### src/rtl/mem_bus_arbiter.sv
// -----------------------------------------------------------------------------
// mem_bus_arbiter
//
// Shares one external memory port between the instruction-cache and the
// data-cache miss/refill paths. Each cache keeps its normal memory-side
// interface and sees an active-low ack as if it owned the bus.
//
// Arbitration:
//   - The data side wins when both caches request in the same IDLE cycle.
//   - A 4-bit streak counter counts back-to-back D grants taken while the
//     I side was waiting. Once it reaches D_STREAK_MAX, the next grant goes to I.
//   - Every grant is followed by one TURN cycle for bus turnaround.
//
// Parameters:
//   WORD_SIZE     address width
//   BUS_SIZE      memory data bus width (one cache line)
//   D_STREAK_MAX  D grants allowed while I waits before I is forced (1..15)
//   TIMEOUT_CYC   grant cycles without mack_n before abort (timeout build only)
//
// Build option:
//   ARB_TIMEOUT_EN  When defined, a grant that sees no mack_n for TIMEOUT_CYC
//                   cycles is aborted. The granted cache gets a one-cycle ack
//                   pulse so it does not hang, and the sticky err flag is set.
//                   When undefined, err is constant 0 and a grant waits
//                   indefinitely.
//
// Ports:
//   clk, rst                 clock and synchronous active-high reset
//   i_maddr/i_mreq           icache request (held until ack)
//   i_ack_n/i_mdata          icache ack (active low) and read data
//   d_maddr/d_mreq/d_mwrite  dcache request, write-back (1) or refill (0)
//   d_wdata                  dcache write-back line
//   d_ack_n/d_mdata          dcache ack (active low) and read data
//   mad/mreq/mwrite          memory address, request and write strobe
//   mack_n                   memory ack, a one-cycle active-low pulse
//   mdt_in                   memory read data
//   mdt_out/mdt_oe           memory write data and its drive enable
//   err                      sticky timeout flag
// -----------------------------------------------------------------------------
module mem_bus_arbiter #(
  parameter int WORD_SIZE    = 32,
  parameter int BUS_SIZE     = 256,
  parameter int D_STREAK_MAX = 4,
  parameter int TIMEOUT_CYC  = 1024
) (
  input  logic                 clk,
  input  logic                 rst,
  input  logic [WORD_SIZE-1:0] i_maddr,
  input  logic                 i_mreq,
  output logic                 i_ack_n,
  output logic [BUS_SIZE-1:0]  i_mdata,
  input  logic [WORD_SIZE-1:0] d_maddr,
  input  logic                 d_mreq,
  input  logic                 d_mwrite,
  input  logic [BUS_SIZE-1:0]  d_wdata,
  output logic                 d_ack_n,
  output logic [BUS_SIZE-1:0]  d_mdata,
  output logic [WORD_SIZE-1:0] mad,
  output logic                 mreq,
  output logic                 mwrite,
  input  logic                 mack_n,
  input  logic [BUS_SIZE-1:0]  mdt_in,
  output logic [BUS_SIZE-1:0]  mdt_out,
  output logic                 mdt_oe,
  output logic                 err
);

  // Reject out-of-range configurations at elaboration time.
  if (D_STREAK_MAX < 1 || D_STREAK_MAX > 15 || TIMEOUT_CYC < 1) begin : g_param_check
    $error("mem_bus_arbiter: D_STREAK_MAX must be 1..15 and TIMEOUT_CYC >= 1");
  end

  typedef enum logic [1:0] {
    IDLE  = 2'd0,
    GNT_I = 2'd1,
    GNT_D = 2'd2,
    TURN  = 2'd3
  } state_t;

  localparam logic [3:0] STREAK_LIM = 4'(D_STREAK_MAX);

  state_t     state;
  state_t     state_nxt;
  logic [3:0] streak;
  logic       in_grant;
  logic       enter_i;
  logic       enter_d;
  logic       leave_grant;
  logic       tmo_hit;

  // The streak count holds at 15 instead of wrapping.
  function automatic logic [3:0] streak_sat_inc(input logic [3:0] v);
    return (v == 4'hF) ? v : v + 4'd1;
  endfunction

  assign in_grant    = (state == GNT_I) || (state == GNT_D);
  assign enter_i     = (state == IDLE) && (state_nxt == GNT_I);
  assign enter_d     = (state == IDLE) && (state_nxt == GNT_D);
  assign leave_grant = in_grant && (state_nxt == TURN);

`ifdef ARB_TIMEOUT_EN
  localparam int TMO_W = $clog2(TIMEOUT_CYC + 1);

  logic [TMO_W-1:0] tmo_cnt;
  logic             err_q;

  // The counter is 0 in the first grant cycle. It fires on the
  // TIMEOUT_CYC-th grant cycle when that cycle still has no mack_n.
  assign tmo_hit = in_grant && mack_n && (tmo_cnt == TMO_W'(TIMEOUT_CYC - 1));
  assign err     = err_q;

  always_ff @(posedge clk) begin
    if (rst) begin
      tmo_cnt <= '0;
      err_q   <= 1'b0;
    end else begin
      tmo_cnt <= in_grant ? tmo_cnt + TMO_W'(1) : '0;
      if (tmo_hit) begin
        err_q <= 1'b1;
      end
    end
  end
`else
  assign tmo_hit = 1'b0;
  assign err     = 1'b0;
`endif

  // Next-state decision
  always_comb begin
    state_nxt = state;
    case (state)
      IDLE: begin
        // D wins unless I is waiting and D has already used its streak.
        if (d_mreq && (!i_mreq || (streak < STREAK_LIM))) begin
          state_nxt = GNT_D;
        end else if (i_mreq) begin
          state_nxt = GNT_I;
        end
      end
      GNT_I: begin
        // Ack, requester abort or timeout all release the bus through TURN.
        if (!mack_n || !i_mreq || tmo_hit) begin
          state_nxt = TURN;
        end
      end
      GNT_D: begin
        if (!mack_n || !d_mreq || tmo_hit) begin
          state_nxt = TURN;
        end
      end
      TURN:    state_nxt = IDLE;
      default: state_nxt = IDLE;
    endcase
  end

  // Ack routing and data steering
  always_comb begin
    i_ack_n = 1'b1;
    d_ack_n = 1'b1;
    mdt_out = '0;
    case (state)
      // The ack goes through even when the request drops in the same cycle.
      // A timeout forces a one-cycle ack.
      GNT_I: i_ack_n = mack_n && !tmo_hit;
      GNT_D: begin
        d_ack_n = mack_n && !tmo_hit;
        mdt_out = d_wdata;
      end
      default: begin
        i_ack_n = 1'b1;
        d_ack_n = 1'b1;
      end
    endcase
  end

  // Both read buses carry memory data all the time. A cache uses it only
  // while its own ack is low.
  assign i_mdata = mdt_in;
  assign d_mdata = mdt_in;

  // State and grant registers
  always_ff @(posedge clk) begin
    if (rst) begin
      state  <= IDLE;
      mreq   <= 1'b0;
      mwrite <= 1'b0;
      mdt_oe <= 1'b0;
      mad    <= '0;
      streak <= 4'd0;
    end else begin
      state <= state_nxt;
      if (enter_d) begin
        mad    <= d_maddr;
        mwrite <= d_mwrite;
        mdt_oe <= d_mwrite;
        mreq   <= 1'b1;
        // Only D grants taken while I is waiting count toward starvation.
        streak <= i_mreq ? streak_sat_inc(streak) : 4'd0;
      end else if (enter_i) begin
        mad    <= i_maddr;
        mwrite <= 1'b0;
        mdt_oe <= 1'b0;
        mreq   <= 1'b1;
        streak <= 4'd0;
      end else if (leave_grant) begin
        // mad keeps its value so the address lines do not toggle after a grant.
        mreq   <= 1'b0;
        mwrite <= 1'b0;
        mdt_oe <= 1'b0;
      end
    end
  end

endmodule

### config.mk
export PLATFORM = asap7
export DESIGN_NAME = mem_bus_arbiter
export DESIGN_NICKNAME = d
export VERILOG_FILES = /design/src/rtl/mem_bus_arbiter.sv
export SDC_FILE = /design/constraint.sdc
export NUM_CORES = 1
export LEC_CHECK = 0
export BUFFER_PORTS_ARGS = -buffer_cell BUFx2_ASAP7_75t_R
export CORE_AREA = 1 1 46.1 46.3
export CORNER = TC
export DETAILED_ROUTE_END_ITERATION = 8
export DIE_AREA = 0 0 47.1 47.3
export SLEW_MARGIN = 15
export SYNTH_ARGS = -nofsm -noshare
export SYNTH_HDL_FRONTEND = slang
export SYNTH_SLANG_ARGS = --single-unit
### constraint.sdc
# times in ps, capacitances in fF
create_clock -name clk -period 550 [get_ports clk]
set_input_delay 110 -clock clk [delete_from_list [all_inputs] [get_ports clk]]
set_output_delay 110 -clock clk [all_outputs]
set_load 1 [all_outputs]
==> results.md, run 1 <==
* DRC Markers at 0
* Largest net degree at the start of global routing at 54
* Reg2Reg Launch Point: state[0]
* Clk buf depth at 2
* CTS resizes at 0
* Setup repair bufs after CTS at 0
* Post-Syn Area per Cell at 0.0870 sq um
* Post-synthesis simple-gate area fraction at 28.5%
* Fin crit period at 448 ps
* Setup-failing EPs final at 0
* PD cells at 4650 nW/um^2
* CP Capture Type: output port
* Hold Fails Final Rpt at 0
* Number of max-cap violations at 0
* Share of post-route cells with drive strength above 1 at 63.5%
* Synthesized flop and latch total at 39
* Die H at 47.3 microns
* Cell area after synthesis at 94.4 sq um
* Setup CP Type: register to output port
* Worst vdd ir at 0.00205 V
* Post-synthesis xor/xnor area fraction at 0%
* Measured slew at the worst slew-check pin at 226 ps
* RSZ-0062 raised after global routing: false
* Vias at 10372
* CP startpoint: state[0]
* H-tree depth at 2
* CTS clock-pin slew for the worst setup and hold paths at 13 ps
* Worst Hold Class: register to register
* Detailed Route WL at 16.9 mm
* Type of origin of the critical path: register
* Crit share post-route at 81.4%
* DPL Wire Length at 16.2 mm
* Synth-to-Final Area Change at 19.9%
* Worst-path maximum fanout at 34
* WP data required at 440 ps
* Compound-gate portion of the synthesized area at 11.7%
* Post-CTS Hold Fix Bufs at 0
* Largest family of logic cells by synthesized area: buffers and inverters
* Final Skew at 2.90 ps
* Die area at 2230 sq um
* Arr. time, crit path at 338 ps
* Grt total ovfl at 0
* Ports at 1388
* Fin. max-slew vios at 0
* Yosys warning count at 1
* Port Buf Inserts at 618
* Commonest non-fill, non-tap cells in the layout: 618 x BUFx2, 258 x AND3x1, 70 x OA21x2, 41 x INVx1, 38 x DFFHQNx1
* Total power at 0.527 mW
* Fillers at 7331
* Initial DRC count at 306
* P_leak at 102 nW
* Layout Cells excl Fill at 1563
* Starting Density at 4.65%
* Vias in the first global route at 9179
* Post-Place Cells at 1555
* Number of diodes at 0
* GP Congestion at 0.641
* Inserted Clock Buffers at 5
* Sequential area share after synthesis at 12.0%
* Clk Latency, worst-skew pair at 43 ps
* Die Span X at 47.1 microns
* Row count at 167
* Max frequency at 2230 MHz
* Root Buffer: BUFx16f
* TritonCTS clock tree: built
* Unique masters post-synth at 24
* Via density at 6.64
* Post-DR wirelength/cell at 10.8 microns
* Status: completed
* Clock Sinks at 39
* Commonest non-fill, non-tap cell in the layout: BUFx2
* Mapped Nets at 1668
* Drt first pass iters at 4
* Slew margin rel. at 29.5%
* Post-layout net count at 1726
* Core Box Area at 2030 sq um
* Final setup TNS at 0 ps
* Mapped Cells at 1086
* First-pass GRT wire length at 18.5 mm
* Global Route Usage Sum at 8.63%
* Hold wc startpoint: streak[0]
* DRT antenna net count at 0
* Adder-cell share of the synthesized area at 0%
* WHS at 74.7 ps
-- final cells by class --
cell class | instances | area (sq um) | area share, %
Clock buffer | 6 | 2.04 | 1.80
Inverter | 42 | 1.91 | 1.69
Multi-Input combinational cell | 417 | 38.0 | 33.5
Tap cell | 418 | 12.2 | 10.8
Clock inverter | 2 | 0.394 | 0.348
Timing Repair Buffer | 638 | 47.3 | 41.7
Sequential cell | 39 | 11.4 | 10.1
Tie cell | 1 | 0.0437 | 0.0386
-- path summary, 6_finish.rpt --
check                    end  cells after the start  slack, ps
setup reg to reg     mad[30]                      5        177
setup / recovery  mdt_out[5]                      3        102
hold / removal     streak[0]                      2         75
hold reg to reg    streak[0]                      2         75
-- per-layer routing --
layer,up-vias,wire [microns],GRT usage [%]
M4,1082,5380,15.4
M5,230,4900,14.6
M2,4561,3230,8.76
M3,1332,3050,6.75
M7,-,6,0
M6,38,343,1.67
M1,3129,-,-
-- kinds of logic after synthesis --
logic type      after synthesis
compound gates              111
buf+inv                     629
flops                        39
other cells                   1
simple gates                306
-- cell usage after synthesis, drive strengths merged --
cell type  number  area [sq um]
DFFHQN         39          11.4
AO21           33          2.89
AND5            1         0.117
NAND2           3         0.321
OAI21           2         0.233
AOI21           1         0.117
OR5             1         0.117
AO211           1         0.233
AND2            4         0.350
BUF           587          43.2
OR4             1         0.102
INV            42          1.85
OR3             4         0.350
OA21           70          7.14
OA211           3         0.350
NOR2           34          2.97
AO32            1         0.117
TIELO           1        0.0437
AND3          258          22.6
-- critical path, stage by stage, from the launching register on --
cell and delay (ps):
DFFHQNx3 109, BUFx3 66, AND3x1 42, BUFx2 20
-- metrics by stage --
| stage | area [sq um] | utilization [%] | setup slack [ps] |
|---|---|---|---|
| floorplan | 94.4 | - | 244 |
| global placement | 111 | 5.46 | 163 |
| detailed placement | 111 | 5.46 | 155 |
| CTS | 113 | 5.58 | 104 |
| global route | 113 | 5.58 | 76.0 |
| finish | 113 | 5.58 | 102 |
-- sequential cells by signal, summed over array words and instances, names as in the netlist --
signal and cells:
mad 32, streak 3, state 2, mdt_oe 1, mreq 1
-- power by group --
part / total, mW / internal (mW) / switching [mW] / leakage [nW]
clock network: 0.127 / 0.0830 / 0.0443 / 3.49
logic: 0.288 / 0.135 / 0.153 / 90.0
registers: 0.111 / 0.0991 / 0.0120 / 8.91
total: 0.527 / 0.317 / 0.209 / 102
Note: power is estimated with default switching activity, not from simulation.
==> run 2: changes to the inputs <==
- CORE_AREA: 1 1 46.1 46.3 -> 1 1 46.3 46.5
- DIE_AREA: 0 0 47.1 47.3 -> 0 0 47.3 47.5
- clock period: 550 -> 440 ps (I/O delays scaled with it)
==> run 2 against run 1 <==
Effect of this change: power increased by 20%; core utilization about the same; sequential share of layout area about the same; non-clock buffer count increased by 2; clock skew decreased by 0.62 ps; largest power group unchanged; largest cell class unchanged; first-iteration DRC count increased by 2.3%; worst hold slack got worse by 5.1 ps; critical endpoint is now mdt_out[50]; final cell count increased by 0.38%; sequential power increased by 22%; via count increased by 0.90%.
==> results.md, run 2 (same netlist as run 1, synthesis figures left out) <==
* Total power at 0.630 mW (+20%)
* Worst vdd ir at 0.00176 V (-14%)
* M4 WL at 4.87 mm (-9.5%)
* DPL Wire Length at 15.4 mm (-5.0%)
* Post-layout net count at 1729 (+0.17%)
* Fin. max-slew vios at 0 (unchanged)
* Fin crit period at 432 ps
* Largest stage delay on the critical path at 89 ps (-20 ps)
* Initial DRC count at 313 (+2.3%)
* Drt first pass iters at 4 (unchanged)
* RSZ-0062 raised after global routing: false
* Ports at 1388 (unchanged)
* WL M2 at 3.56 mm (+10%)
* Arr. time, crit path at 344 ps (+7 ps)
* Wire length on M3 at 3.42 mm (+12%)
* Final setup TNS at 0 ps (unchanged)
* Global Route Usage Sum at 8.13% (-0.49 points)
* Measured slew at the worst slew-check pin at 266 ps (+40.4 ps)
* Vias at 10465 (+0.90%)
* Post-Place Setup Slack at 54.6 ps (-100 ps)
* GP Congestion at 0.677 (+5.6%)
* Worst-path maximum fanout at 86 (+150%)
* Clock Sinks at 39 (unchanged)
* P_leak at 103 nW (+0.72%)
* Via density at 6.67 (+0.51%)
* Layout Cells excl Fill at 1569 (+0.38%)
* Clk Latency, worst-skew pair at 42 ps (about the same)
* Crit share post-route at 98.3%
* PD cells at 5550 nW/um^2 (+19%)
* Worst Hold Class: input port to register
* Clk buf depth at 2 (unchanged)
* Commonest non-fill, non-tap cells in the layout: 618 x BUFx2, 258 x AND3x1, 70 x OA21x2, 41 x INVx1, 37 x DFFHQNx1
* Final Skew at 2.28 ps (-0.619 ps)
* Max reg flops at 32 (unchanged)
* Die area at 2250 sq um (+0.85%)
* Synth-to-Final Area Change at 20.1%
* Starting Density at 4.60% (-0.050 points)
* Grt total ovfl at 0 (unchanged)
* Port Buf Inserts at 618 (unchanged)
* Vias in the first global route at 9227 (+0.52%)
* Slew margin rel. at 16.9% (-13 points)
* Status: completed
* Reg with most FFs: mad
* Type of origin of the critical path: register
* Number of max-cap violations at 0 (unchanged)
* Post-DR wirelength/cell at 10.3 microns (-4.9%)
* CTS clock-pin slew for the worst setup and hold paths at 11 ps (-2 ps)
* Max frequency at 2310 MHz
* Largest net degree at the start of global routing at 87 (+61%)
* Register-to-register setup slack at 116 ps (-61 ps)
* TritonCTS clock tree: built
* Root Buffer: BUFx16f
* Fillers at 7464 (+1.8%)
* DRT antenna net count at 0 (unchanged)
* Detailed Route WL at 16.1 mm (-4.5%)
* WHS at 69.6 ps (-5.07 ps)
* Inserted Clock Buffers at 5 (unchanged)
* Row count at 168 (+0.60%)
* Top flop regs: mad (32), streak (3), state (2)
* Die H at 47.5 microns (+0.42%)
* H-tree depth at 2 (unchanged)
* Core Box Area at 2050 sq um (+1.1%)
* First-pass GRT wire length at 17.8 mm (-4.1%)
* Commonest non-fill, non-tap cell in the layout: BUFx2
* Number of diodes at 0 (unchanged)
* Hold Fails Final Rpt at 0 (unchanged)
* Min setup slack post-route at 7.56 ps (-94.8 ps)
* Worst-path cell with the longest stage delay: DFFHQNx3
* Post-Place Cells at 1554 (-0.064%)
* Worst-path cell chain: BUFx10 -> BUFx24 -> AND3x1 -> BUFx2
* DRC Markers at 0 (unchanged)
* Share of post-route cells with drive strength above 1 at 63.7% (+0.18 points)
* WP data required at 352 ps (-88 ps)
* Setup-failing EPs final at 0 (unchanged)
* Die Span X at 47.3 microns (+0.42%)
* Setup CP Type: register to output port
* CP Capture Type: output port
==> run 2: layout make-up <==
class	instances	area, sq um	share of cell area, %
Timing Repair Buffer	640	47.9	42.2
Multi-Input combinational cell	417	38.0	33.5
Tap cell	421	12.3	10.8
Sequential cell	39	11.4	10.1
Inverter	42	1.91	1.68
Clock buffer	6	1.72	1.52
Clock inverter	2	0.190	0.167
Timing Repair inverter	1	0.0875	0.0771
Tie cell	1	0.0437	0.0385
==> run 2: metrics by stage <==
step / utilization [%] / cell area, sq um
2_1_floorplan: - / 94.4
3_3_place_gp: 5.38 / 111
3_5_place_dp: 5.38 / 111
4_1_cts: 5.48 / 112
5_1_grt: 5.53 / 113
6_report: 5.53 / 113
==> run 2: path summary, 6_finish.rpt <==
path,start,to,cells past startpoint
setup / recovery,state[0],mdt_out[50],4
hold / removal,rst,streak[0],2
setup reg to reg,state[0],mad[28],6
hold reg to reg,streak[0],streak[0],2
==> run 2: worst max-delay path, delay by kind of cell, from the launching register on <==
kind	cells	cell delay (ps)
buffers and inverters	3	86
flip-flops	1	89
AND/OR/NAND/NOR	1	45
==> run 2: metal layers <==
metal  track usage, %  vias to the layer above  part of all wire [%]
M1                  -                     3135                     -
M2               9.67                     4728                    22
M3               7.38                     1266                    21
M4               13.5                     1102                    30
M5               11.9                      202                    25
M6               1.48                       32                   1.9
M7             0.0392                        -                 0.074
==> run 2: repair_timing <==
action | CTS | global route
setup buffers | 0 | 5
hold buffers | 0 | 0
endpoints found under the setup margin | 0 | 71
gates resized for setup | 0 | 1
==> run 2: report_power, final <==
part	leakage (nW)	total [mW]	internal, mW	switching (mW)
clock	2.92	0.136	0.0853	0.0503
combinational	91.2	0.360	0.173	0.187
sequential	8.96	0.135	0.124	0.0106
==> run 3: changes to the inputs <==
- RECOVER_POWER: default -> 100
==> run 3 against run 2 <==
Effect of this change: final cell count unchanged; final area decreased by 0.21%; global-route usage stayed put; worst setup slack improved by 2.3 ps; fmax rose by 0.53%; die area is the same; combinational power barely moved; critical path depth is the same; sequential share of layout area is essentially flat; sequential power about the same.
==> results.md, run 3 (same netlist as run 1, synthesis figures left out) <==
* Max reg flops at 32 (unchanged)
* Number of diodes at 0 (unchanged)
* Commonest non-fill, non-tap cell in the layout: BUFx2
* Final Skew at 2.32 ps (+0.0404 ps)
* Ports at 1388 (unchanged)
* Worst Hold Class: input port to register
* Setup-failing EPs final at 0 (unchanged)
* Layout Utilization at 5.52% (-0.011 points)
* Wire length on M3 at 3.42 mm (+0.15%)
* GP Congestion at 0.677 (unchanged)
* H-tree depth at 2 (unchanged)
* Row count at 168 (unchanged)
* Comb power frac at 57.0% (about the same)
* Commonest non-fill, non-tap cells in the layout: 626 x BUFx2, 258 x AND3x1, 70 x OA21x2, 41 x INVx1, 37 x DFFHQNx1
* Initial DRC count at 297 (-5.1%)
* Hold Fails Final Rpt at 0 (unchanged)
* WL M2 at 3.56 mm (about the same)
* Fin. max-slew vios at 0 (unchanged)
* Clk Latency, worst-skew pair at 42 ps (about the same)
* Switching part of the total power at 39.3% (+0.055 points)
* Measured slew at the worst slew-check pin at 266 ps (+0.482 ps)
* Share of post-route cells with drive strength above 1 at 63.6% (-0.087 points)
* Vias at 10444 (-0.20%)
* DPL Wire Length at 15.4 mm (unchanged)
* Reg power frac at 21.4% (about the same)
* Synth-to-Final Area Change at 19.9%
* Vias in the first global route at 9227 (unchanged)
* Worst-path maximum fanout at 86 (unchanged)
* Starting Density at 4.60% (unchanged)
* Arr. time, crit path at 342 ps (-2 ps)
* P_leak at 103 nW (-0.49%)
* Global Route Usage Sum at 8.13% (unchanged)
* TritonCTS clock tree: built
* Number of max-cap violations at 0 (unchanged)
* Die Span X at 47.3 microns (unchanged)
* Largest net degree at the start of global routing at 87 (unchanged)
* Crit share post-route at 97.8% (-0.52 points)
* Grt total ovfl at 0 (unchanged)
* PD cells at 5550 nW/um^2 (about the same)
* Core Box Area at 2050 sq um (unchanged)
* Drt first pass iters at 4 (unchanged)
* Post-DR wirelength/cell at 10.3 microns (about the same)
* Fin crit period at 430 ps (-2.27 ps)
* CTS clock-pin slew for the worst setup and hold paths at 11 ps (about the same)
* Post-layout net count at 1729 (unchanged)
* DRT antenna net count at 0 (unchanged)
* Max frequency at 2320 MHz (+0.53%)
* Clock power frac at 21.6% (about the same)
* Clk buf depth at 2 (unchanged)
* Worst vdd ir at 0.00177 V (about the same)
* Port Buf Inserts at 618 (unchanged)
* Internal power at 0.381 mW (-0.36%)
* Status: completed
* Net Switching at 0.247 mW (-0.13%)
* RSZ-0062 raised after global routing: false
* CP Capture Type: output port
* Root Buffer: BUFx16f
* Detailed Route WL at 16.1 mm (about the same)
* M4 WL at 4.87 mm (about the same)
* Fillers at 7466 (+0.027%)
* Reg with most FFs: mad
* Total power at 0.629 mW (-0.27%)
* Inserted Clock Buffers at 5 (unchanged)
* Top flop regs: mad (32), streak (3), state (2)
* Die area at 2250 sq um (unchanged)
* First-pass GRT wire length at 17.8 mm (unchanged)
* Clock Sinks at 39 (unchanged)
* Type of origin of the critical path: register
* Slew margin rel. at 16.7% (-0.15 points)
* DRC Markers at 0 (unchanged)
* Setup CP Type: register to output port
* Via density at 6.66 (-0.20%)
* Final setup TNS at 0 ps (unchanged)
* Die H at 47.5 microns (unchanged)
* WP data required at 352 ps (about the same)
## run 3: cell types whose count changed in the layout (fill, tap and decap cells not counted)
cell,delta
NAND2x2,-1
BUFx6f,-1
NAND2x1,+1
BUFx2,+8
BUFx3,-7
## run 3: path summary, 6_finish.rpt
check,slack [ps],cells after the start,to,from
hold / removal,70,2,streak[0],rst
setup reg to reg,83,5,mad[24],state[0]
setup / recovery,10,4,mdt_out[50],state[0]
hold reg to reg,74,2,streak[0],streak[0]
## run 3: final cells by class
class | instances | area (sq um) | share of cell area [%]
repair buffers | 640 | 47.7 | 42.1
multi-input cells | 417 | 37.9 | 33.5
well taps | 421 | 12.3 | 10.8
flip-flops and latches | 39 | 11.4 | 10.1
inverters | 42 | 1.91 | 1.69
clock buffers | 6 | 1.72 | 1.52
clock inverters | 2 | 0.190 | 0.167
repair inverters | 1 | 0.0875 | 0.0772
tie cells | 1 | 0.0437 | 0.0386
## run 3: stage by stage
stage	hold slack, ps	worst slack, ps	instance area [sq um]	cells
floorplan	70.6	156	94.4	1086
global placement	72.1	63.6	111	1554
detailed placement	72.6	54.6	111	1554
CTS	67.3	5.59	112	1562
global route	71.0	3.48	113	1569
finish	69.6	9.83	113	1569
## run 3: repair_timing
action | CTS | global route
hold buffers | 0 | 0
endpoints found under the setup margin | 0 | 71
resized for setup | 0 | 1
setup buffers | 0 | 5
## run 3: routing by layer
metal  track usage, %  up-vias  share of wire [%]
M7             0.0392        -              0.081
M6               1.48       36                1.9
M5               11.9      205                 25
M4               13.5     1103                 30
M3               7.38     1260                 21
M2               9.67     4705                 22
M1                  -     3135                  -
## run 3: power groups by stage
stage	Clock [mW]	Combinational, mW	Sequential, mW
floorplan	0	0.270	0.134
global placement	0	0.355	0.139
detailed placement	0	0.356	0.139
CTS	0.137	0.358	0.137
global route	0.141	0.380	0.135
finish	0.135	0.358	0.135
## run 3: worst max-delay path: stages, from the launching register on
cell	delay, ps
DFFHQNx3	87
BUFx10	37
BUFx24	27
AND3x1	45
BUFx2	22
